[src/rtl/if_id_queue.sv]
// if_id_queue: instruction queue at the IF/ID boundary.
// It buffers fetched instructions so that I-cache timing is decoupled from
// decode stalls. It works as a first-word fall-through FIFO with no
// input-to-output bypass. A flush drops every queued (wrong-path) entry.
//
// Ports:
//   clk, rst_n       clock, asynchronous active-low reset
//   flush            drop all entries; has priority over push and pop
//   in_valid/ready   fetch handshake; in_ready = not full
//   in_instr/pc/pred_taken  fetched instruction, its PC, predictor bit
//   out_valid/ready  decode handshake; out_valid = not empty
//   out_instr/pc/pc_plus4/pred_taken/imm16  head entry; zero/NOP when empty
//   count            number of valid entries, 0..DEPTH
module if_id_queue #(
  parameter int unsigned DEPTH = 4,
  parameter int unsigned PTR_W = 2
) (
  input  logic             clk,
  input  logic             rst_n,
  input  logic             flush,
  input  logic             in_valid,
  output logic             in_ready,
  input  logic [31:0]      in_instr,
  input  logic [31:0]      in_pc,
  input  logic             in_pred_taken,
  output logic             out_valid,
  input  logic             out_ready,
  output logic [31:0]      out_instr,
  output logic [31:0]      out_pc,
  output logic [31:0]      out_pc_plus4,
  output logic             out_pred_taken,
  output logic [15:0]      out_imm16,
  output logic [PTR_W:0]   count
);

  localparam logic [PTR_W:0] FULL_CNT = (PTR_W+1)'(DEPTH);
  localparam logic [PTR_W:0] ONE_CNT  = (PTR_W+1)'(1);
  localparam logic [PTR_W-1:0] ONE_PTR = (PTR_W)'(1);

  // Each entry holds {pred_taken, pc, instr}.
  logic [64:0]      mem_q [DEPTH];
  logic [PTR_W-1:0] wr_ptr_q, wr_ptr_d;
  logic [PTR_W-1:0] rd_ptr_q, rd_ptr_d;
  logic [PTR_W:0]   count_q, count_d;

  logic        push, pop;
  logic [64:0] head;

  assign in_ready  = (count_q != FULL_CNT);
  assign out_valid = (count_q != '0);
  assign count     = count_q;

  // Flush masks both handshakes, so the pointers never move in a flush cycle.
  assign push = in_valid & in_ready & ~flush;
  assign pop  = out_valid & out_ready & ~flush;

  always_comb begin
    wr_ptr_d = wr_ptr_q;
    rd_ptr_d = rd_ptr_q;
    count_d  = count_q;
    if (flush) begin
      wr_ptr_d = '0;
      rd_ptr_d = '0;
      count_d  = '0;
    end else begin
      if (push) wr_ptr_d = wr_ptr_q + ONE_PTR;
      if (pop)  rd_ptr_d = rd_ptr_q + ONE_PTR;
      case ({push, pop})
        2'b10:   count_d = count_q + ONE_CNT;
        2'b01:   count_d = count_q - ONE_CNT;
        default: count_d = count_q;
      endcase
    end
  end

  always_ff @(posedge clk or negedge rst_n) begin
    if (!rst_n) begin
      wr_ptr_q <= '0;
      rd_ptr_q <= '0;
      count_q  <= '0;
      mem_q    <= '{default: '0};
    end else begin
      wr_ptr_q <= wr_ptr_d;
      rd_ptr_q <= rd_ptr_d;
      count_q  <= count_d;
      if (push) mem_q[wr_ptr_q] <= {in_pred_taken, in_pc, in_instr};
    end
  end

  // Stale array contents are masked while empty so decode sees a clean bubble.
  always_comb begin
    head = mem_q[rd_ptr_q];
    if (out_valid) begin
      out_instr      = head[31:0];
      out_pc         = head[63:32];
      out_pc_plus4   = head[63:32] + 32'd4;
      out_pred_taken = head[64];
    end else begin
      out_instr      = '0;
      out_pc         = '0;
      out_pc_plus4   = '0;
      out_pred_taken = 1'b0;
    end
  end

  assign out_imm16 = out_instr[15:0];

endmodule

[config.mk]
export PLATFORM = asap7
export DESIGN_NAME = if_id_queue
export DESIGN_NICKNAME = d
export VERILOG_FILES = /design/src/rtl/if_id_queue.sv
export SDC_FILE = /design/constraint.sdc
export NUM_CORES = 1
export LEC_CHECK = 0
export BUFFER_PORTS_ARGS = -buffer_cell BUFx2_ASAP7_75t_R
export CAP_MARGIN = 20
export CORE_MARGIN = 2.5
export CORE_UTILIZATION = 40
export CORNER = BC
export CTS_CLUSTER_SIZE = 12
export DETAILED_ROUTE_END_ITERATION = 10
export PLACE_DENSITY = 0.65
export RECOVER_POWER = 50
export SETUP_SLACK_MARGIN = 50.0
export SYNTH_ARGS = -nofsm -noshare
export SYNTH_HDL_FRONTEND = slang
export SYNTH_SLANG_ARGS = --single-unit
[constraint.sdc]
# times in ps, capacitances in fF
create_clock -name clk -period 420 [get_ports clk]
set_clock_uncertainty 20 [all_clocks]
set_input_delay 63 -clock clk [delete_from_list [all_inputs] [get_ports clk]]
set_output_delay 63 -clock clk [all_outputs]
set_load 5 [all_outputs]
# Yosys cells after proc, flatten, opt, wreduce, memory -nomap -nowiden
# Cells that the tools add are included.
# op_classes
n_div,0
n_mul,0
n_eq_ne,3
n_mux,16
n_shift,0
magnitude_cmp,3
add_sub_neg,5
n_bitwise,7
reduce_logical,5
# op_table
operator,n
260-bit bitwise mux,1
65-bit two-way mux,3
65-bit binary-select mux with 2-bit select,1
65-bit demux with 2-bit select,1
32-bit two-way mux,3
"32-bit by 3-bit adder with 32-bit output, second input constant",1
2-bit two-way mux,4
"3-bit greater-or-equal comparator, second input constant",2
2-bit inverter with 3-bit output,2
3-bit case mux with 2 select lines,1
3-bit nonzero test,2
"2-bit by 1-bit adder with 2-bit output, second input constant",2
1-bit AND,4
2-bit nonzero test,2
"3-bit by 1-bit adder with 3-bit output, second input constant",1
"3-bit by 1-bit < comparator with 1-bit output, second input constant",1
3-bit two-way mux,1
"3-bit inequality test, second input constant",1
"3-bit by 1-bit subtractor with 3-bit output, second input constant",1
"2-bit by 1-bit equality test with 1-bit output, second input constant",1
"2-bit equality test, second input constant",1
1-bit logical AND,1
1-bit two-way mux,1
1-bit inverter,1
# totals
n_memories,0
latchBits,0
ram_bits,0
mem_bits_ro,0
register_bits,267
out_inout_bits,118
elab_cells,46

# Depth between registers and ports, before layout
# Gate-level depths: netlist of run 1.
# logic_depth
ltp_word,6
depth_mapped,11
ltp_nobuf,7

# Least setup slack after synthesis of run 1
# Ideal clock, no wire load.
# synth_path
kind,register -> output
start,register rd_ptr_q[0]
end,output out_instr[13]
setup_slack_ps,60.8
path_stages_with_launch,12
arrival_time_ps,276.2
required_ps,337.0
cell_sequence,DFFASRHQNx1 > BUFx6f > BUFx6f > BUFx3 > BUFx2 > BUFx2 > BUFx2 > BUFx2 > NAND2x1 > OA211x2 > OA21x2 > BUFx2
# synth_via
elab_chain_len,5
# synth_rtl
item,line,text
start: declaration,43,"logic [PTR_W-1:0] rd_ptr_q, rd_ptr_d;"
start signal: assignment,84,rd_ptr_q <= rd_ptr_d;
2-bit inverter with 3-bit output (not written as such),92,head = mem_q[rd_ptr_q];
65-bit binary-select mux with 2-bit select,92,
65-bit two-way mux (not written as such) (2 in series),92,
32-bit two-way mux,93,if (out_valid) begin
end: declaration,28,"output logic [31:0] out_instr,"
# No other way between the ends. The select of a mux whose other input is x is not followed.

# Worst setup path after layout of run 1
# layout_path
start,register rd_ptr_q[0]
end,output out_pc_plus4[30]
# layout_via
elab_chain_len,6
# layout_rtl
item,line,text
2-bit inverter with 3-bit output (not written as such),92,
65-bit binary-select mux with 2-bit select,92,
65-bit two-way mux (not written as such) (2 in series),92,
32-bit by 3-bit adder with 32-bit output,96,out_pc_plus4 = head[63:32] + 32'd4;
32-bit two-way mux,93,
end: declaration,30,"output logic [31:0] out_pc_plus4,"
# No other way between the ends. The select of a mux whose other input is x is not followed.

==> results.txt, run 1 <==
Yosys Warn Count: 1
Max_cap viols: 1
Crit end category: primary output
Leak: 145 nW
Predominant post-synthesis flop cell: DFFASRHQNx1
Final std cells w/o fill: 2285
Unique masters post-synth: 37
Routed vias: 15900
Clk sinks: 267
Worst slew pin tran: 372 ps
Overflow after GRT: 0
Post-Route WL: 5370 µm
Largest net degree at the start of global routing: 86
Pre-Repair DR Iteration Count: 4
CP required: 337 ps
Cells after Synth: 1544
Power per cell area: 14100 nW/µm²
Post-route ant nets: 0
Unrepaired setup endpoints after global routing: true
Clock tree buffer depth: 3
I/O pins: 188
Fin crit share: 101%
Fin util: 50.7%
Dpl ws: 26.7 ps
Initial core utilization: 40.5%
Final Max Slew Viols: 76
Hold WC Path Type: in -> reg
Routed length on M2: 2040 µm
CTS tree: built
Port buffer count: 187
Failing checks: capacitance limit, slew limit, setup timing
Crit-path max FO: 9
Number of global-route vias before repair: 14500
Final setup margin: -6.01 ps
Finished layout cell area: 269 µm²
Routed wl M3: 2590 µm
Relative slew slack: -16.2%
Area Growth Syn to Fin: 25.0%
Outcome: finished with violations
H-tree depth: 1
Final hold slack: 2.68 ps
Critical Path Source Type: register
Residual DRC: 0
Synthesized area per cell: 0.139 µm²
Total power draw: 3.79 mW
Post-DP HPWL: 3450 µm
Placed inst area: 239 µm²
Die Span Y: 28.2 µm
M4 wire len: 525 µm
Nets: 2185
Die span in x: 28.2 µm
GPL Wtd Cong: 0.563
FP Rows: 85
Clock-pin slew on the worst setup and hold paths: 11 ps
Peak VDD IR: 0.00468 V
First-pass GRT wire length: 8210 µm
Vias per inst: 6.96
CP Data Arrival Time: 343 ps
Core area: 530 µm²
WL per Instance: 2.35 µm
Final setup violating endpoints: 7
Skew-Pair Late Insertion Delay: 70 ps
GRT Overall Usage: 7.92%
DP Cell Count: 2068
Root Buffer: BUFx8
CTS Buf Count: 26
Filler cells: 2700
Ys async rst share: 100%
Period minus WS final: 426 ps
Cell area after synthesis: 215 µm²
Share of cells above drive strength 1: 36.0%
Highest Clock Rate: 2350 MHz
Worst setup path class: reg -> out
N_diodes: 0
Sequential share of the synthesized area: 47.1%
Die area: 794 µm²
Final hold violation count: 0
Drt first-iter violations: 360
Post-Route Setup TNS: -19.6 ps
Seq cells post-synth: 267
==> per-layer routing <==
layer,global-route usage [%],part of all wire [%]
M5,2.15,4.0
M7,0,0
M4,2.10,9.8
M6,0,0
M2,18.2,38
M3,16.1,48
==> cells in the final DEF (no fill, tap or decap), drive strengths merged <==
master / netlist / final
AND5: 3 / 3
XOR2: 2 / 2
XNOR2: 6 / 6
NOR3: 3 / 3
CKINVDC: 0 / 1
OR4: 1 / 1
DFFASRHQN: 267 / 267
AOI221: 2 / 2
OA211: 114 / 114
AND3: 28 / 28
AND4: 8 / 8
OR2: 27 / 27
AND2: 52 / 52
OA222: 3 / 3
NAND2: 129 / 129
INV: 127 / 127
OR5: 1 / 1
OAI21: 11 / 11
BUF: 135 / 439
OR3: 6 / 6
AO21: 277 / 277
OA22: 5 / 5
NAND3: 3 / 3
AO211: 12 / 12
AOI211: 3 / 3
NOR2: 270 / 270
OA21: 39 / 39
AOI22: 6 / 6
TIEHI: 1 / 267
AOI21: 3 / 3
==> report_power, final <==
group,switching (mW),total [mW],leakage [nW],internal (mW)
Clock,0.369,0.927,8.40,0.558
Sequential,0.266,1.56,31.6,1.30
Combinational,0.598,1.30,105,0.698
Total,1.23,3.79,145,2.55
==> cells in the mapped netlist (5+ instances only) <==
library cell,number,area share [%]
AOI22x1,6,0.41
OR3x1,6,0.24
BUFx2,121,4.1
INVx1,126,2.6
AND2x2,52,2.1
AO21x1,277,11
XNOR2x2,6,0.45
OA211x2,114,6.2
NOR2x1,270,11
OA21x2,39,1.9
DFFASRHQNx1,267,47
NAND2x1,129,5.2
BUFx3,9,0.37
OR2x2,27,1.1
AO211x2,12,1.3
OAI21x1,11,0.60
AND4x1,7,0.33
OA22x2,5,0.34
AND3x1,27,1.1
==> cell families (layout without fill, tap and decap cells) <==
| logic type | Yosys count | in the layout | synth area share [%] |
|---|---|---|---|
| buf+inv | 262 | 567 | 7.42 |
| xor+xnor | 8 | 8 | 0.597 |
| flops | 267 | 267 | 47.1 |
| simple gates | 531 | 531 | 22.1 |
| other cells | 1 | 267 | 0.0203 |
| compound gates | 475 | 475 | 22.8 |
==> path summary, 6_finish.rpt <==
check                      slack [ps]                to   startpoint  depth (start not counted)
setup / recovery                   -6  out_pc_plus4[30]  rd_ptr_q[0]                         10
hold / removal                      3          count[1]        flush                          4
setup reg to reg                    3        mem_q[156]     count[0]                          7
hold reg to reg                    32        mem_q[192]   mem_q[192]                          2
max in group asynchronous         125          count[0]        rst_n                          5
min in group asynchronous          50        mem_q[213]        rst_n                          4
==> cell type report <==
cell class | instances | area (µm²) | area share, %
Timing Repair Buffer | 412 | 35.5 | 13.2
Clock inverter | 1 | 0.350 | 0.130
Multi-Input combinational cell | 1014 | 101 | 37.6
Sequential cell | 267 | 101 | 37.7
Tap cell | 170 | 4.96 | 1.85
Clock buffer | 27 | 8.22 | 3.06
Inverter | 127 | 5.64 | 2.10
Tie cell | 267 | 11.7 | 4.35
==> flip-flops by register name (all words and copies together), names as in the netlist <==
name      cells
count         3
mem_q       260
rd_ptr_q      2
wr_ptr_q      2
==> what timing repair did <==
| item | in CTS | in global routing |
|---|---|---|
| setup buffers | 27 | 6 |
| hold endpoints to repair | 327 | 20 |
| gates cloned | 11 | 0 |
| pin swaps | 33 | 33 |
| gates resized for setup | 94 | 99 |
| hold buffers | 139 | 6 |
| endpoints found under the setup margin | 85 | 85 |
==> critical path, stage by stage, from the launching register on <==
cell and delay [ps]:
DFFASRHQNx1 41, BUFx6f 19, BUFx6f 19, NAND2x1 11, OA211x2 22, OA222x2 31, AND5x2 34, AND4x1 28
AND4x2 31, NOR3x1 12, BUFx3 18
(Power assumes the default switching activity.)
==> run 2, diff against run 1 <==
--- a/config.mk
+++ b/config.mk
@@ -7,6 +7,7 @@
 export LEC_CHECK = 0
 export BUFFER_PORTS_ARGS = -buffer_cell BUFx2_ASAP7_75t_R
 export CAP_MARGIN = 20
+export CORE_ASPECT_RATIO = 1.75
 export CORE_MARGIN = 2.5
 export CORE_UTILIZATION = 40
 export CORNER = BC
@@ -15,6 +16,7 @@
 export PLACE_DENSITY = 0.65
 export RECOVER_POWER = 50
 export SETUP_SLACK_MARGIN = 50.0
+export SLEW_MARGIN = 20
 export SYNTH_ARGS = -nofsm -noshare
 export SYNTH_HDL_FRONTEND = slang
 export SYNTH_SLANG_ARGS = --single-unit
==> run 2 against run 1 <==
Against the previous run: the flow finishes with violations (setup timing); clock power barely moved; worst setup slack got worse by 18 ps; first-iteration DRC count down 5.3%; combinational power about the same.
==> results.txt, run 2 (synthesis gave the netlist of run 1 again) <==
First-pass GRT wire length: 8270 µm
Placed inst area: 241 µm²
Period minus WS final: 444 ps
Die Span Y: 35.7 µm
Final std cells w/o fill: 2361
Post-DP HPWL: 3650 µm
Clock tree buffer depth: 3
CP Data Arrival Time: 361 ps
Skew-Pair Late Insertion Delay: 72 ps
WL per Instance: 2.36 µm
I/O pins: 188
Final hold violation count: 0
Vias per inst: 6.77
Final Max Slew Viols: 0
Power per cell area: 13800 nW/µm²
Clk sinks: 267
Clock-pin slew on the worst setup and hold paths: 10 ps
Nets: 2207
Post-Route WL: 5570 µm
Critical path cell sequence: BUFx6f > BUFx6f > BUFx12f > NAND2x1 > OA211x2 > OA222x2 > AND4x2 > AND4x2 > AND3x1 > OA222x2 > BUFx6f
R2R depth: 8
H-tree depth: 1
GRT Overall Usage: 7.95%
Overflow after GRT: 0
Largest stage delay, worst path: 46 ps
CTS tree: built
Number of global-route vias before repair: 14600
Post-Route Setup TNS: -302 ps
Most common cell after layout, fill and taps aside: BUFx2
CTS Buf Count: 26
Failing checks: setup timing
Peak VDD IR: 0.00492 V
Root Buffer: BUFx8
Crit path launch: rd_ptr_q[0]
Crit end category: primary output
Fin crit share: 106%
Hold endpoint: mem_q[165]
Unrepaired setup endpoints after global routing: true
Residual DRC: 0
Leak: 152 nW
Core area: 527 µm²
Final setup margin: -23.6 ps
Total power draw: 3.79 mW
Largest Register: mem_q
Final setup violating endpoints: 21
GPL Wtd Cong: 0.546
Outcome: finished with violations
Hold Path Origin: in_pc[3]
Max_cap viols: 0
Worst R2R End: mem_q[152]
DP Cell Count: 2122
Worst setup path class: reg -> out
Dpl ws: 22.2 ps
Drt first-iter violations: 341
Flop-to-flop setup slack: 114 ps
FP Rows: 112
Routed vias: 16000
Max reg flops: 260
Crit-path max FO: 6
Slowest-stage cell, CP: DFFASRHQNx1
Critical Path Source Type: register
Die area: 804 µm²
CP required: 337 ps
Finished layout cell area: 274 µm²
Most used cell, CP: BUFx6f
Die span in x: 22.5 µm
Highest Clock Rate: 2250 MHz
Area Growth Syn to Fin: 27.6%
Post-route ant nets: 0
Hold path depth: 3
Most frequent cells in the layout: 299 x BUFx2, 271 x AO21x1, 268 x NOR2x1
N_diodes: 0
Pre-Repair DR Iteration Count: 4
Port buffer count: 187
Fin util: 52.0%
Final hold slack: 2.64 ps
Critical R2R Launch: count[1]
Worst slew pin tran: 251 ps
Initial core utilization: 40.8%
Relative slew slack: 21.5%
Filler cells: 2693
Largest net degree at the start of global routing: 77
Hold WC Path Type: in -> reg
Share of cells above drive strength 1: 36.5%
[run 2: worst max path at each step]
stage                                   to  slack, ps  cells after the start
after detailed placement  out_pc_plus4[29]         22                      9
after global placement    out_pc_plus4[29]         26                      9
after CTS                 out_pc_plus4[29]        -16                     10
final                     out_pc_plus4[29]        -24                     11
after floorplan              out_instr[13]         61                     11
after global routing      out_pc_plus4[29]        -33                     11
[run 2: final cells by class]
type,instances,area [µm²],area share (%)
clock buffer,27,8.22,3.00
multi-input combinational,1014,101,37.0
sequential,267,101,36.9
inverter,127,5.72,2.08
tie,267,11.7,4.26
tap,224,6.53,2.38
timing repair inverter,1,0.0875,0.0319
timing repair buffer,433,39.1,14.3
clock inverter,1,0.350,0.128
[run 2: layer usage]
layer / up-vias / wire (µm) / track usage, %
M1: 5982 / - / -
M2: 8978 / 1880 / 16.3
M3: 903 / 2980 / 18.0
M4: 124 / 568 / 2.47
M5: 2 / 139 / 1.53
M6: 0 / 0 / 0
M7: - / 0 / 0
[run 2: repair_timing]
action / 4_1_cts / 5_1_grt
pin swaps: 50 / 46
setup buffers: 22 / 31
resized for setup: 89 / 115
setup endpoints to repair: 59 / 96
hold buffers: 140 / 4
cloned: 8 / 6
hold endpoints to repair: 331 / 7
[run 2: critical path: cells and delay by family, from the launching register on]
family                 cells  cell delay [ps]
flip-flops                 1               46
AND/OR/NAND/NOR            4               96
buffers and inverters      4               61
AO/OA/AOI/OAI              3               79
[run 2: where the power goes]
group / total [mW] / leakage [nW] / internal, mW / switching, mW
sequential: 1.55 / 31.6 / 1.30 / 0.255
combinational: 1.31 / 112 / 0.697 / 0.607
clock: 0.928 / 8.40 / 0.558 / 0.370
==> run 3, diff against run 2 <==
==> constraint.sdc (replaced) <==
# times in ps, capacitances in fF
create_clock -name clk -period 420 [get_ports clk]
set_clock_uncertainty 20 [all_clocks]
set_input_delay 21 -clock clk [delete_from_list [all_inputs] [get_ports clk]]
set_output_delay 21 -clock clk [all_outputs]
set_load 5 [all_outputs]
==> run 3 against run 2 <==
Against the previous run: the flow finishes with violations (slew limit); sequential power barely moved; clock power barely moved; critical path depth did not move; final cell count rose by 11%; die area did not move; maximum frequency rose by 12%; power rose by 2.0%; first-iteration DRC count fell by 4.7%; routed wire length rose by 4.2%; utilization rose by 2.8 points; final area rose by 5.5%; critical path type unchanged; largest power group unchanged.
==> results.txt, run 3 (synthesis gave the netlist of run 1 again) <==
Relative slew slack: -4.89%
Die area: 804 µm²
Drt first-iter violations: 325
Nets: 2476
Area Growth Syn to Fin: 34.5%
Overflow after GRT: 0
FP Rows: 112
Post-route ant nets: 0
Critical path cell sequence: BUFx3 > BUFx12f > BUFx12f > NAND2x1 > OA211x2 > OR2x2 > AND4x2 > AND4x2 > AND3x1 > OA222x2 > BUFx6f
Residual DRC: 0
CTS tree: built
Post-Route Setup TNS: 0 ps
Max_cap viols: 0
Post-Route WL: 5800 µm
Period minus WS final: 397 ps
Post-DP HPWL: 3610 µm
Pre-Repair DR Iteration Count: 4
Max reg flops: 260
Fin crit share: 94.5%
Crit-path max FO: 8
Crit end category: primary output
Filler cells: 2835
Highest Clock Rate: 2520 MHz
Port buffer count: 187
Largest Register: mem_q
Final Max Slew Viols: 56
Final hold violation count: 0
Skew-Pair Late Insertion Delay: 71 ps
I/O pins: 188
Clock-pin slew on the worst setup and hold paths: 10 ps
Routed vias: 17300
Die span in x: 22.5 µm
Finished layout cell area: 289 µm²
GRT Overall Usage: 8.44%
First-pass GRT wire length: 8880 µm
Dpl ws: 61.3 ps
CP required: 379 ps
Initial core utilization: 40.8%
Final setup violating endpoints: 0
Most frequent cells in the layout: 600 x BUFx2, 273 x AO21x1, 270 x NOR2x1
H-tree depth: 1
Leak: 156 nW
CTS Buf Count: 26
Share of cells above drive strength 1: 42.6%
Failing checks: slew limit
WL per Instance: 2.21 µm
Vias per inst: 6.57
Clk sinks: 267
Worst setup path class: reg -> out
CP delay by family, top: simple AND/OR/NAND/NOR gates
Final hold slack: 3.46 ps
Number of global-route vias before repair: 16300
N_diodes: 0
Peak VDD IR: 0.00527 V
GPL Wtd Cong: 0.555
Fin util: 54.8%
Most common cell after layout, fill and taps aside: BUFx2
Slowest-stage cell, CP: DFFASRHQNx1
Core area: 527 µm²
Hold WC Path Type: in -> async
Die Span Y: 35.7 µm
Crit path buffers/inverters: 4
Largest stage delay, worst path: 48 ps
DP Cell Count: 2119
Final std cells w/o fill: 2630
Clock tree buffer depth: 3
Final setup margin: 22.9 ps
Critical Path Source Type: register
Outcome: finished with violations
Largest net degree at the start of global routing: 92
Root Buffer: BUFx8
Power per cell area: 13400 nW/µm²
CP Data Arrival Time: 356 ps
Worst slew pin tran: 336 ps
Placed inst area: 241 µm²
Total power draw: 3.86 mW
Unrepaired setup endpoints after global routing: true
## run 3: cell types whose count changed in the layout (fill, tap and decap cells not counted), moves of 3 or more
cell	before	now
BUFx2	299	600
BUFx10	4	1
NAND2x2	30	10
AND3x2	1	4
AND3x4	7	3
NAND2x1	99	119
BUFx6f	53	25
BUFx3	63	60
## run 3: area by class of cell
class | instances | area (µm²) | share of cell area (%)
tie cells | 267 | 11.7 | 4.04
repair buffers | 701 | 55.9 | 19.3
well taps | 224 | 6.53 | 2.26
clock buffers | 27 | 8.22 | 2.84
multi-input cells | 1015 | 99.7 | 34.5
inverters | 127 | 5.67 | 1.96
repair inverters | 1 | 0.0875 | 0.0302
clock inverters | 1 | 0.350 | 0.121
flip-flops and latches | 267 | 101 | 35.0
## run 3: where the power goes
part / internal (mW) / total [mW] / switching [mW]
combinational: 0.761 / 1.39 / 0.626
clock: 0.558 / 0.928 / 0.370
sequential: 1.30 / 1.55 / 0.249
total: 2.62 / 3.86 / 1.24
## run 3: worst reg2reg max path: cells and delay by family (launching register included)
family                 cells  stage delay (ps)
buffers and inverters      2               61
flip-flops                 1               62
AO/OA/AOI/OAI              1               18
AND/OR/NAND/NOR            5              202
## run 3: layer usage
layer  global-route usage, %  routed length [µm]  vias up
M1                         -                   -     6523
M2                      17.6                1980     9640
M3                      19.2                3110     1000
M4                      2.40                 593      120
M5                      1.29                 118        0
M6                         0                   0        0
M7                         0                   0        -
## run 3: final timing paths
kind	cells after the start	endpoint	from	slack [ps]
worst min register to register	2	mem_q[114]	mem_q[114]	32
worst min-delay path	6	mem_q[22]	rst_n	3
worst max register to register	8	mem_q[51]	count[1]	53
max in group asynchronous	7	mem_q[121]	rst_n	214
min in group clk	7	rd_ptr_q[0]	flush	4
worst max-delay path	11	out_pc_plus4[29]	rd_ptr_q[0]	23
## run 3: what timing repair did
action	CTS	global route
pin swaps	35	26
endpoints found under the setup margin	68	38
hold endpoints to repair	358	0
hold buffers	430	0
setup buffers	33	8
gates cloned	9	2
